## config.mk

```make
export PLATFORM = ihp-sg13g2
export DESIGN_NAME = sm3_adder_pipe
export DESIGN_NICKNAME = d
export VERILOG_FILES = /design/src/rtl/sm3_adder_pipe.sv
export SDC_FILE = /design/constraint.sdc
export NUM_CORES = 1
export LEC_CHECK = 0
export BUFFER_PORTS_ARGS = -buffer_cell sg13g2_buf_2
export CAP_MARGIN = 5
export CORE_MARGIN = 25
export CORE_UTILIZATION = 35
export DETAILED_ROUTE_END_ITERATION = 8
export PLACE_DENSITY_LB_ADDON = 0.05
export SLEW_MARGIN = 15
export SYNTH_ARGS = -nofsm -noshare
export SYNTH_HDL_FRONTEND = slang
export SYNTH_SLANG_ARGS = --single-unit
```

## constraint.sdc

```tcl
create_clock -name clk -period 2.44 [get_ports clk]
set_clock_uncertainty 0.2 [all_clocks]
set_input_delay 0.366 -clock clk [delete_from_list [all_inputs] [get_ports clk]]
set_output_delay 0.366 -clock clk [all_outputs]
set_load 0.02 [all_outputs]
```

## src/rtl/sm3_adder_pipe.sv

```systemverilog
// sm3_adder_pipe: two-stage masked multi-operand adder mod 2^WIDTH with valid/ready and tag sideband.
// Define SM3_ADDER_ROTL_EN to add the in_rot port and a left rotate on the registered sum.
module sm3_adder_pipe #(
    parameter int WIDTH   = 32,
    parameter int NUM_OPS = 4,
    parameter int TAG_W   = 4
) (
    input  logic                       clk,
    input  logic                       rst_n,
    input  logic                       in_valid,
    output logic                       in_ready,
    input  logic [NUM_OPS*WIDTH-1:0]   in_ops,
    input  logic [NUM_OPS-1:0]         in_mask,
    input  logic [TAG_W-1:0]           in_tag,
`ifdef SM3_ADDER_ROTL_EN
    input  logic [5:0]                 in_rot,
`endif
    output logic                       out_valid,
    input  logic                       out_ready,
    output logic [WIDTH-1:0]           out_sum,
    output logic [TAG_W-1:0]           out_tag
);
    logic               en1, en2;
    logic               s1_valid, s2_valid;
    logic [WIDTH-1:0]   s1_s, s1_c, s2_sum;
    logic [TAG_W-1:0]   s1_tag, s2_tag;
    logic [WIDTH-1:0]   cs_s, cs_c, op, t, cpa, s2_d;

    assign en2       = !s2_valid || out_ready;
    assign en1       = !s1_valid || en2;
    assign in_ready  = en1;
    assign out_valid = s2_valid;
    assign out_sum   = s2_sum;
    assign out_tag   = s2_tag;

    // 3:2 compressors fold each masked slot into the running sum/carry pair; top carries drop out
    always_comb begin
        cs_s = '0;
        cs_c = '0;
        op   = '0;
        t    = '0;
        for (int i = 0; i < NUM_OPS; i++) begin
            op   = in_mask[i] ? in_ops[i*WIDTH +: WIDTH] : '0;
            t    = cs_s ^ cs_c ^ op;
            cs_c = ((cs_s & cs_c) | (cs_s & op) | (cs_c & op)) << 1;
            cs_s = t;
        end
    end

    assign cpa = s1_s + s1_c;

`ifdef SM3_ADDER_ROTL_EN
    logic [5:0] s1_rot;
    logic [6:0] ramt;
    assign ramt = {1'b0, s1_rot} % 7'(WIDTH);
    assign s2_d = (cpa << ramt) | (cpa >> (7'(WIDTH) - ramt));
    always_ff @(posedge clk or negedge rst_n)
        if (!rst_n)
            s1_rot <= '0;
        else if (en1 && in_valid)
            s1_rot <= in_rot;
`else
    assign s2_d = cpa;
`endif

    always_ff @(posedge clk or negedge rst_n) begin
        if (!rst_n) begin
            s1_valid <= 1'b0;
            s1_s     <= '0;
            s1_c     <= '0;
            s1_tag   <= '0;
            s2_valid <= 1'b0;
            s2_sum   <= '0;
            s2_tag   <= '0;
        end else begin
            if (en1)
                s1_valid <= in_valid;
            if (en1 && in_valid) begin
                s1_s   <= cs_s;
                s1_c   <= cs_c;
                s1_tag <= in_tag;
            end
            if (en2)
                s2_valid <= s1_valid;
            if (en2 && s1_valid) begin
                s2_sum <= s2_d;
                s2_tag <= s1_tag;
            end
        end
    end
endmodule

```

# Word level (Yosys, flattened, before mapping)
# Index checks and enable logic that the tools add are counted.
[totals]
wordCells = 34
input_bits = 140
register_bits = 105
[classes]
n_reduce_logical = 6
add_sub_neg = 1
bitwise = 16
mux = 4
[ops]
columns = ["cell", "n"]
rows = [
  ["bitwise AND 31 bit", 7],
  ["XOR 32 bit", 5],
  ["2-to-1 mux 32 bit", 4],
  ["OR 31 bit", 4],
  ["adder 32 bit", 1],
  ["logical AND 1 bit", 2],
  ["zero test 1 bit", 2],
  ["logical OR 1 bit", 2],
]

# Longest topological paths before layout
# Gate-level depths: netlist of run 1.
[depth]
ltp_word = 8
depth_mapped = 14

# Least setup slack after synthesis of run 1
# Ideal clock, no wire load.
[synth_path]
path_kind = "flip-flop to flip-flop"
start = "reg s1_s[6]"
end = "reg s2_sum[31] (netlist: out_sum[31])"
slack_ns = 0.336
stages_incl_launch_ff = 13
t_required_ns = 2.115
arrival_time_ns = 1.779
path_buffers = 1
setup_ns = 0.125
cell_sequence = "dfrbpq_1 buf_8 xor2_1 nand4_1 a21oi_2 o21ai_1 a21o_1 a21o_2 a221oi_1 o21ai_1 a221oi_1 or3_1 a21oi_2"
[synth_via]
elab_chain_len = 1
[synth_lines]
columns = ["item", "line", "text"]
rows = [
  ["from (decl)", "25", "logic [WIDTH-1:0] s1_s, s1_c, s2_sum;"],
  ["from (signal assigned)", "79", "s1_s <= cs_s;"],
  ["adder 32 bit", "50", "assign cpa = s1_s + s1_c;"],
  ["to (signal assigned)", "73", "s2_sum <= '0;"],
  ["to (signal assigned)", "86", "s2_sum <= s2_d;"],
  ["to (decl)", "25", ""],
]
# Every way passes these cells.
# A chain may end at the register's enable or synchronous reset.

# Final worst setup path of run 1
[layout_path]
start = "reg s1_s[15]"
end = "reg s2_sum[31] (netlist: out_sum[31])"
# Same word-level chain as after synthesis.

==> results.toml, run 1 <==
[clocking]
cts_tree = "built"
numCtsBuffers = 17
clock-root-buffer = "buf_8"
clkTransAtPathRegs_ns = 0.03
htreeDepth = 4
worstSkewPairLatency_ns = 0.31
clock_sinks = 105
clock_path_buffers = 2

[global_route]
grt_use_total = 0.06918
grt_max_degree = 17
grt_pass1_vias = 7902
grt_pass1_wl_um = 52640
overflow = 0
antenna_found_initial = 0

[yosys]
postSynthCellCount = 1097
ys_seq_elements = 105
yosysTopAreaCell = "dfrbpq_1"
synth_fp_nets = 1237
ys_types = 32
synth.top_cell.area_share = 0.3371
syn_area_per_cell_um2 = 13.91
yosys_warnings = 1
synth-seq-area-share = 0.3371
netlist_area_mm2 = 0.01526
netlist_top_cells_area = "dfrbpq_1, nand2_1, xnor2_1"

[job]
maxCapViolations = 0

[setup_path]
worstSetupPathType = "register to register"
critPathArrivalTime_ns = 2.22
crit_path_start = "s1_s[15]$_DFFE_PN0P_"
required_ns = 2.43
end_kind = "register"
r2r-start = "s1_s[15]$_DFFE_PN0P_"
worstPathMaxFanout = 6
crit_path_start_kind = "register"

[timing]
max_freq_ghz = 0.4488
hold_viol_final = 0
drv_fanout = 1
setup_viol = 0
rsz0062_at_grt = "no"
post-route-min-period_ns = 2.228
hold_ws_ns = 0.05654
tightestPinTransition_ns = 0.3778
slew_viol_final = 0
finalSetupTns_ns = 0
setup_ws_ns = 0.2121
relSlewSlack = 0.8493
period_share = 0.9131

[finish]
syn_to_final_growth_pct = 16.16
final_common_cell = "nand2_1"
drive_gt1_frac = 0.1585
nets = 1454
fin_area_mm2 = 0.01772
antenna_cells = 0
final_cell_mix = "nand2_1, buf_2, xnor2_1, o21ai_1, dfrbpq_1"

[power]
p_int_mw = 4.735
peakVddDrop_uv = 8797
switching_share = 0.2706
p_per_area_mw_per_mm2 = 366.4
switchingPower_mw = 1.758
p_clk_frac = 0.235
combPwrFrac = 0.271
p_seq_frac = 0.495
power.total_mw = 6.494
p_leak_nw = 1633

[detailed_routing]
drtIter0Drc = 323
vias_per_cell = 5.712
vias = 7534
ant_nets = 0
routed_wl_um = 34830
wl_per_cell_um = 26.41
drc = 0
drt_pass1_iterations = 4

[run_status]
status = "complete, but fails checks"
violations = "max-fanout violations"

[min_path]
worstHoldStart = "in_tag[1]"
hp-class = "input pin to register"

[floorplanning]
dieArea_mm2 = 0.06697
initial_core_util = 0.3588
num_io_pins = 178
dieWidth_um = 258.8
coreArea_mm2 = 0.04252
rows = 54
dieHeight_um = 258.8
num_tap_cells = 0

[placed_design]
place_ws_ns = 0.1819
globalplace.congestion = 0.5212
dpl.hpwl_um = 29150
io_buffers = 177
placedInstanceArea_mm2 = 0.01690
## what timing repair did
item                                    in CTS  in global routing
resized for setup                            0                  0
hold buffers                                 0                  1
endpoints found under the setup margin       0                  2
setup buffers                                0                  3
endpoints found under the hold margin        0                  1
## per-stage QoR
step | utilization | cells
finish | 0.4168 | 1319
global route | 0.4168 | 1319
CTS | 0.4159 | 1315
detailed placement | 0.3973 | 1291
global placement | 0.3973 | 1291
floorplan | - | 1097
## critical path: stages, from the launching register on
cell,delay [ns]
dfrbpq_1,0.24
nand2_1,0.12
a221oi_1,0.17
or2_1,0.12
nand3_1,0.12
a21o_1,0.15
a21o_2,0.15
a221oi_1,0.21
o21ai_1,0.12
a221oi_1,0.27
or3_1,0.17
a21oi_2,0.05
## cell type report
type	count	area, um2
timing repair buffer	267	2310
multi-input combinational	911	9417
clock inverter	7	38.10
fill	2728	24800
sequential	105	5144
clock buffer	17	749.3
inverter	12	65.32
## logic make-up (layout without fill, tap and decap cells)
family | Yosys count | count (layout) | synth area share
XOR/XNOR | 213 | 213 | 0.2026
AO/OA/AOI/OAI | 192 | 192 | 0.1213
AND/OR/NAND/NOR | 464 | 464 | 0.2433
buffers and inverters | 81 | 303 | 0.04567
flip-flops | 105 | 105 | 0.3371
multiplexers | 42 | 42 | 0.04995
## synthesized netlist by cell type
master,number
nand2_1,274
xnor2_1,122
o21ai_1,115
dfrbpq_1,105
xor2_1,91
nand3_1,74
buf_1,53
a21oi_1,51
mux2_1,42
nor2_1,36
nor2b_1,31
inv_1,12
or2_1,12
a21o_1,10
a221oi_1,9
buf_2,9
and2_1,8
buf_8,7
nand4_1,6
nand2b_1,5
a22oi_1,4
nor3_1,4
or3_1,3
a21oi_2,2
and3_2,2
and4_1,2
nand3b_1,2
or4_1,2
a21o_2,1
and2_2,1
and3_1,1
nor4_1,1
## worst paths after layout
path / end / slack, ns / cells past startpoint
worst max-delay path: out_sum[31]$_DFFE_PN0P_ / 0.21 / 11
worst min-delay path: s1_tag[1]$_DFFE_PN0P_ / 0.06 / 2
worst max register to register: out_sum[31]$_DFFE_PN0P_ / 0.21 / 11
worst min register to register: out_sum[18]$_DFFE_PN0P_ / 0.08 / 2
max in group asynchronous: out_sum[29]$_DFFE_PN0P_ / 1.41 / 3
min in group asynchronous: s1_c[24]$_DFFE_PN0P_ / 0.29 / 2
## sequential cells by signal, indices dropped and copies added, names as in the netlist
signal	count
s1_c	31
s1_valid	1
s1_tag	4
out_tag	4
s1_s	32
out_sum	32
out_valid	1
## power groups by stage
| stage | registers, mW | logic (mW) | clock network, mW |
|---|---|---|---|
| 2_1_floorplan | 3.26 | 1.19 | 0 |
| 3_3_place_gp | 3.23 | 1.79 | 0 |
| 3_5_place_dp | 3.24 | 1.79 | 0 |
| 4_1_cts | 3.22 | 1.80 | 1.56 |
| 5_1_grt | 3.27 | 1.97 | 1.62 |
| 6_report | 3.21 | 1.76 | 1.53 |
## layer usage
layer	routed length, um	vias to the layer above	track usage
Metal4	339	0	0.0002613
Metal2	18300	3340	0.1629
Metal1	-	4138	-
Metal3	16200	56	0.1179
Metal5	0	-	0
Note: power is estimated with default switching activity, not from simulation.
==> inputs of run 2 (changes only) <==
--- a/config.mk
+++ b/config.mk
@@ -10,6 +10,7 @@
 export CORE_MARGIN = 25
 export CORE_UTILIZATION = 35
 export DETAILED_ROUTE_END_ITERATION = 8
+export GPL_TIMING_DRIVEN = 0
 export PLACE_DENSITY_LB_ADDON = 0.05
 export SLEW_MARGIN = 15
 export SYNTH_ARGS = -nofsm -noshare
==> run 2 against run 1 <==
Against the previous run:
- the run still ends with max-fanout violations unresolved
- final area up 2.4%
- critical path depth up 2
- routed wire length up 14%
- hold slack worse by 0.021 ns
- sequential share of layout area down 0.63 points
- setup slack worse by 0.055 ns
- clock-buffer cell count unchanged
- die area unchanged
- critical endpoint is now out_sum[30]$_DFFE_PN0P_
- largest power group unchanged
==> results.toml, run 2 (synthesis results as in run 1) <==
[clocking]
cts_tree = "built"
numCtsBuffers = 17
worstSkewPairLatency_ns = 0.31
clkTransAtPathRegs_ns = 0.03
htreeDepth = 4
clock_sinks = 105
cts_hold_buf = 0
clock_path_buffers = 2
clock-root-buffer = "buf_8"

[finish]
final_common_cell = "nand2_1"
final_cell_mix = "nand2_1, buf_2, xnor2_1, buf_1, o21ai_1"
drive_gt1_frac = 0.1646
syn_to_final_growth_pct = 18.92
antenna_cells = 0
layoutNonFillerInstCount = 1361
nets = 1496

[timing]
drv_fanout = 1
slew_viol_final = 0
max_freq_ghz = 0.4380
period_share = 0.9356
relSlewSlack = 0.8685
post-route-min-period_ns = 2.283
finalSetupTns_ns = 0
setup_viol = 0
hold_viol_final = 0
tightestPinTransition_ns = 0.3296

[power]
peakVddDrop_uv = 9460
p_int_mw = 4.807
power.total_mw = 6.607
switching_share = 0.2723
combPwrFrac = 0.294
p_leak_nw = 1605
p_clk_frac = 0.229
switchingPower_mw = 1.799
p_seq_frac = 0.477
p_per_area_mw_per_mm2 = 364.2

[floorplanning]
coreArea_mm2 = 0.04252
rows = 54
dieArea_mm2 = 0.06697
dieHeight_um = 258.8
dieWidth_um = 258.8
num_tap_cells = 0
initial_core_util = 0.3588
num_io_pins = 178

[setup_path]
worstSetupPathType = "register to register"
worstPathMaxFanout = 5
critPathArrivalTime_ns = 2.26
required_ns = 2.42
end_kind = "register"
crit_path_start_kind = "register"

[global_route]
grt_pass1_wl_um = 58270
antenna_found_initial = 0
grt_pass1_vias = 8167
grt_max_degree = 17
grt_use_total = 0.07867
overflow = 0

[min_path]
hp-class = "input pin to register"

[detailed_routing]
drtIter0Drc = 311
ant_nets = 0
vias_per_cell = 5.730
drt_pass1_iterations = 4
routed_wl_um = 39630
drc = 0
wl_per_cell_um = 29.12
vias = 7799

[placed_design]
globalplace.congestion = 0.5360
dpl.hpwl_um = 33750
place_inst = 1325
io_buffers = 173

[run_status]
status = "complete, but fails checks"
violations = "max-fanout violations"

[job]
maxCapViolations = 0
run 2: critical path, cell delays in order, from the launching register on:
cell and delay (ns):
dfrbpq_1 0.23, xor2_1 0.18, nand4_1 0.16, a21oi_2 0.09, o21ai_1 0.11, buf_8 0.10, a21o_1 0.13, a21o_2 0.16
a221oi_1 0.22, o21ai_1 0.13, a221oi_1 0.16, buf_2 0.13, or4_1 0.09, nand3_1 0.05
run 2: final timing paths:
check / from / slack, ns / to / depth (start not counted)
worst min register to register: out_sum[4]$_DFFE_PN0P_ / 0.08 / out_sum[4]$_DFFE_PN0P_ / 2
max in group asynchronous: rst_n / 1.09 / out_tag[0]$_DFFE_PN0P_ / 5
worst max-delay path: s1_s[8]$_DFFE_PN0P_ / 0.16 / out_sum[30]$_DFFE_PN0P_ / 13
worst max register to register: s1_s[8]$_DFFE_PN0P_ / 0.16 / out_sum[30]$_DFFE_PN0P_ / 13
worst min-delay path: in_valid / 0.04 / s1_valid$_DFFE_PN0P_ / 2
min in group asynchronous: rst_n / 0.23 / s1_s[7]$_DFFE_PN0P_ / 2
run 2: routing by layer:
layer,global-route usage,vias to the layer above,wire length (um)
Metal5,0,-,0
Metal4,0,0,367
Metal3,0.1368,51,19000
Metal2,0.1821,3527,20260
Metal1,-,4221,-
run 2: power by group through the flow:
stage | clock (mW) | sequential [mW] | combinational [mW]
finish | 1.51 | 3.15 | 1.94
global route | 1.61 | 3.19 | 2.17
CTS | 1.55 | 3.15 | 1.97
detailed placement | 0 | 3.17 | 1.97
global placement | 0 | 3.17 | 1.92
floorplan | 0 | 3.26 | 1.19
run 2: metrics by stage:
stage | util | worst slack (ns) | instance area [um2] | hold slack [ns]
5_1_grt | 0.4267 | -0.06852 | 18140 | 0.01630
2_1_floorplan | - | 0.3358 | 15260 | 0.06246
3_5_place_dp | 0.4051 | -0.5271 | 17230 | 0.07546
4_1_cts | 0.4239 | 0.0004465 | 18020 | 0.02077
3_3_place_gp | 0.3957 | -0.2885 | 16830 | 0.07178
6_report | 0.4267 | 0.1571 | 18140 | 0.03601
run 2: final cells by class:
| cell class | count | area, um2 |
|---|---|---|
| inverter | 12 | 65.32 |
| timing repair buffer | 241 | 2092 |
| multi-input combinational | 911 | 9439 |
| clock inverter | 7 | 38.10 |
| sequential | 105 | 5151 |
| clock buffer | 17 | 749.3 |
| fill | 2742 | 24380 |
| buffer | 68 | 609.6 |
run 2: timing repair:
action / 4_1_cts / 5_1_grt
endpoints found under the hold margin: 0 / 0
resized for setup: 2 / 10
setup buffers: 1 / 12
cloned: 0 / 0
setup endpoints to repair: 18 / 20
pin swaps: 2 / 14
==> inputs of run 3 (changes only) <==
--- a/config.mk
+++ b/config.mk
@@ -11,7 +11,6 @@
 export CORE_UTILIZATION = 35
 export DETAILED_ROUTE_END_ITERATION = 8
 export GPL_TIMING_DRIVEN = 0
-export PLACE_DENSITY_LB_ADDON = 0.05
 export SLEW_MARGIN = 15
 export SYNTH_ARGS = -nofsm -noshare
 export SYNTH_HDL_FRONTEND = slang
==> run 3 against run 2 <==
Against the previous run:
- the run still ends with max-fanout violations unresolved
- clock-buffer cell count unchanged
- sequential power about the same
- global-route usage down 0.13 points
- final cell count down 0.22%
- sequential cell count unchanged
- register-to-register slack worse by 0.05 ns
- maximum frequency down 2.0%
- total power up 0.40%
- non-clock buffer count down 3
- via count up 0.90%
- hold slack better by 0.0016 ns
- first-iteration DRC count down 10%
- critical endpoint unchanged
- largest cell class unchanged
- largest power group unchanged
- highest routed layer unchanged
==> results.toml, run 3 (synthesis results as in run 1) <==
[timing]
finalSetupTns_ns = 0
hold_viol_final = 0
period_share = 0.9544
max_freq_ghz = 0.4294
slew_viol_final = 0
setup_ws_ns = 0.1114
relSlewSlack = 0.8758
drv_fanout = 1
post-route-min-period_ns = 2.329
tightestPinTransition_ns = 0.3115
setup_viol = 0

[min_path]
hp-class = "input pin to register"
holdPathEnd = "s1_valid$_DFFE_PN0P_"
worstHoldPathCells = 2
worstHoldStart = "in_valid"

[floorplanning]
rows = 54
coreArea_mm2 = 0.04252
num_tap_cells = 0
dieHeight_um = 258.8
dieArea_mm2 = 0.06697
initial_core_util = 0.3588
num_io_pins = 178
dieWidth_um = 258.8

[global_route]
overflow = 0
grt_pass1_wl_um = 57240
antenna_found_initial = 0
grt_pass1_vias = 7996
grt_max_degree = 17
grt_use_total = 0.07740

[detailed_routing]
ant_nets = 0
vias = 7869
wl_metal3_um = 19140
metal2Wirelength_um = 19920
wl_per_cell_um = 29.32
drc = 0
drt_pass1_iterations = 4
routed-wl-metal4_um = 757
top_layer_used = "Metal4"
vias_per_cell = 5.795
routed_wl_um = 39820
drtIter0Drc = 280

[clocking]
clock_sinks = 105
cts_hold_buf = 0
worstSkewPairLatency_ns = 0.30
clock-root-buffer = "buf_8"
htreeDepth = 4
cts_tree = "built"
clkTransAtPathRegs_ns = 0.03
clock_path_buffers = 2
numCtsBuffers = 17

[finish]
final_common_cell = "nand2_1"
final_cell_mix = "nand2_1, buf_2, xnor2_1, o21ai_1, buf_1"
antenna_cells = 0
drive_gt1_frac = 0.1635
nets = 1493
fill_cells = 2656
multi_input_area_mm2 = 0.009444
syn_to_final_growth_pct = 18.84
final-seq-area_mm2 = 0.005144

[setup_path]
end_kind = "register"
worstSetupPathType = "register to register"
critPathArrivalTime_ns = 2.30
crit_path_start_kind = "register"
r2r-start = "s1_s[8]$_DFFE_PN0P_"
ff2ff_setup_slack_ns = 0.11
r2r_end = "out_sum[30]$_DFFE_PN0P_"
worstPathMaxFanout = 5
r2r_cells = 13
required_ns = 2.41

[power]
p_leak_nw = 1621
p_per_area_mw_per_mm2 = 365.9
peakVddDrop_uv = 12660

[placed_design]
place_ws_ns = -0.3964
io_buffers = 173
globalplace.congestion = 0.5380
dpl.hpwl_um = 33860

[run_status]
violations = "max-fanout violations"
status = "complete, but fails checks"

[job]
maxCapViolations = 0
-- run 3: cell type report --
type / count / area share
multi-input combinational: 911 / 0.5209
sequential: 105 / 0.2837
timing repair buffer: 237 / 0.1134
clock buffer: 17 / 0.04133
buffer: 69 / 0.03502
inverter: 12 / 0.003603
clock inverter: 7 / 0.002101
-- run 3: metrics by stage --
step                      hold slack, ns  utilization  power [mW]  area (um2)  cells
final                            0.03758       0.4264       6.634       18130   1358
after global routing            0.007148       0.4264       6.957       18130   1358
after CTS                        0.01628       0.4235       6.660       18010   1348
after detailed placement         0.07619       0.4048       5.144       17210   1323
after global placement           0.07070       0.3957       5.063       16830   1270
after floorplan                  0.06246            -       4.452       15260   1097
-- run 3: how the worst max path moves through the flow --
stage,end,depth (start not counted),from
after floorplan,out_sum[31]$_DFFE_PN0P_,12,s1_s[6]$_DFFE_PN0P_
after global placement,s1_s[30]$_DFFE_PN0P_,10,in_mask[1]
after detailed placement,s1_s[30]$_DFFE_PN0P_,12,in_mask[1]
after CTS,out_sum[31]$_DFFE_PN0P_,11,s1_c[2]$_DFFE_PN0P_
after global routing,out_sum[22]$_DFFE_PN0P_,14,s1_s[3]$_DFFE_PN0P_
final,out_sum[30]$_DFFE_PN0P_,13,s1_s[8]$_DFFE_PN0P_
-- run 3: worst max-delay path, stage by stage, from the launching register on --
cell,delay (ns)
dfrbpq_1,0.24
xor2_1,0.19
nand4_1,0.15
a21oi_2,0.08
o21ai_1,0.11
buf_8,0.10
a21o_1,0.14
a21o_2,0.16
a221oi_1,0.24
o21ai_1,0.15
a221oi_1,0.15
buf_2,0.12
or4_1,0.09
nand3_1,0.07
-- run 3: timing repair --
item / 4_1_cts / 5_1_grt
setup buffers: 1 / 10
endpoints found under the setup margin: 8 / 22
pin swaps: 1 / 9
gates resized for setup: 1 / 7
-- run 3: routing by layer --
layer / track usage / vias up
Metal1: - / 4229
Metal2: 0.1764 / 3536
Metal3: 0.1361 / 104
Metal4: 0.0008493 / 0
Metal5: 0 / -
-- run 3: power by group --
group	switching, mW	internal, mW
combinational	1.11	0.870
sequential	0.200	2.95
clock	0.513	0.990
total	1.82	4.81
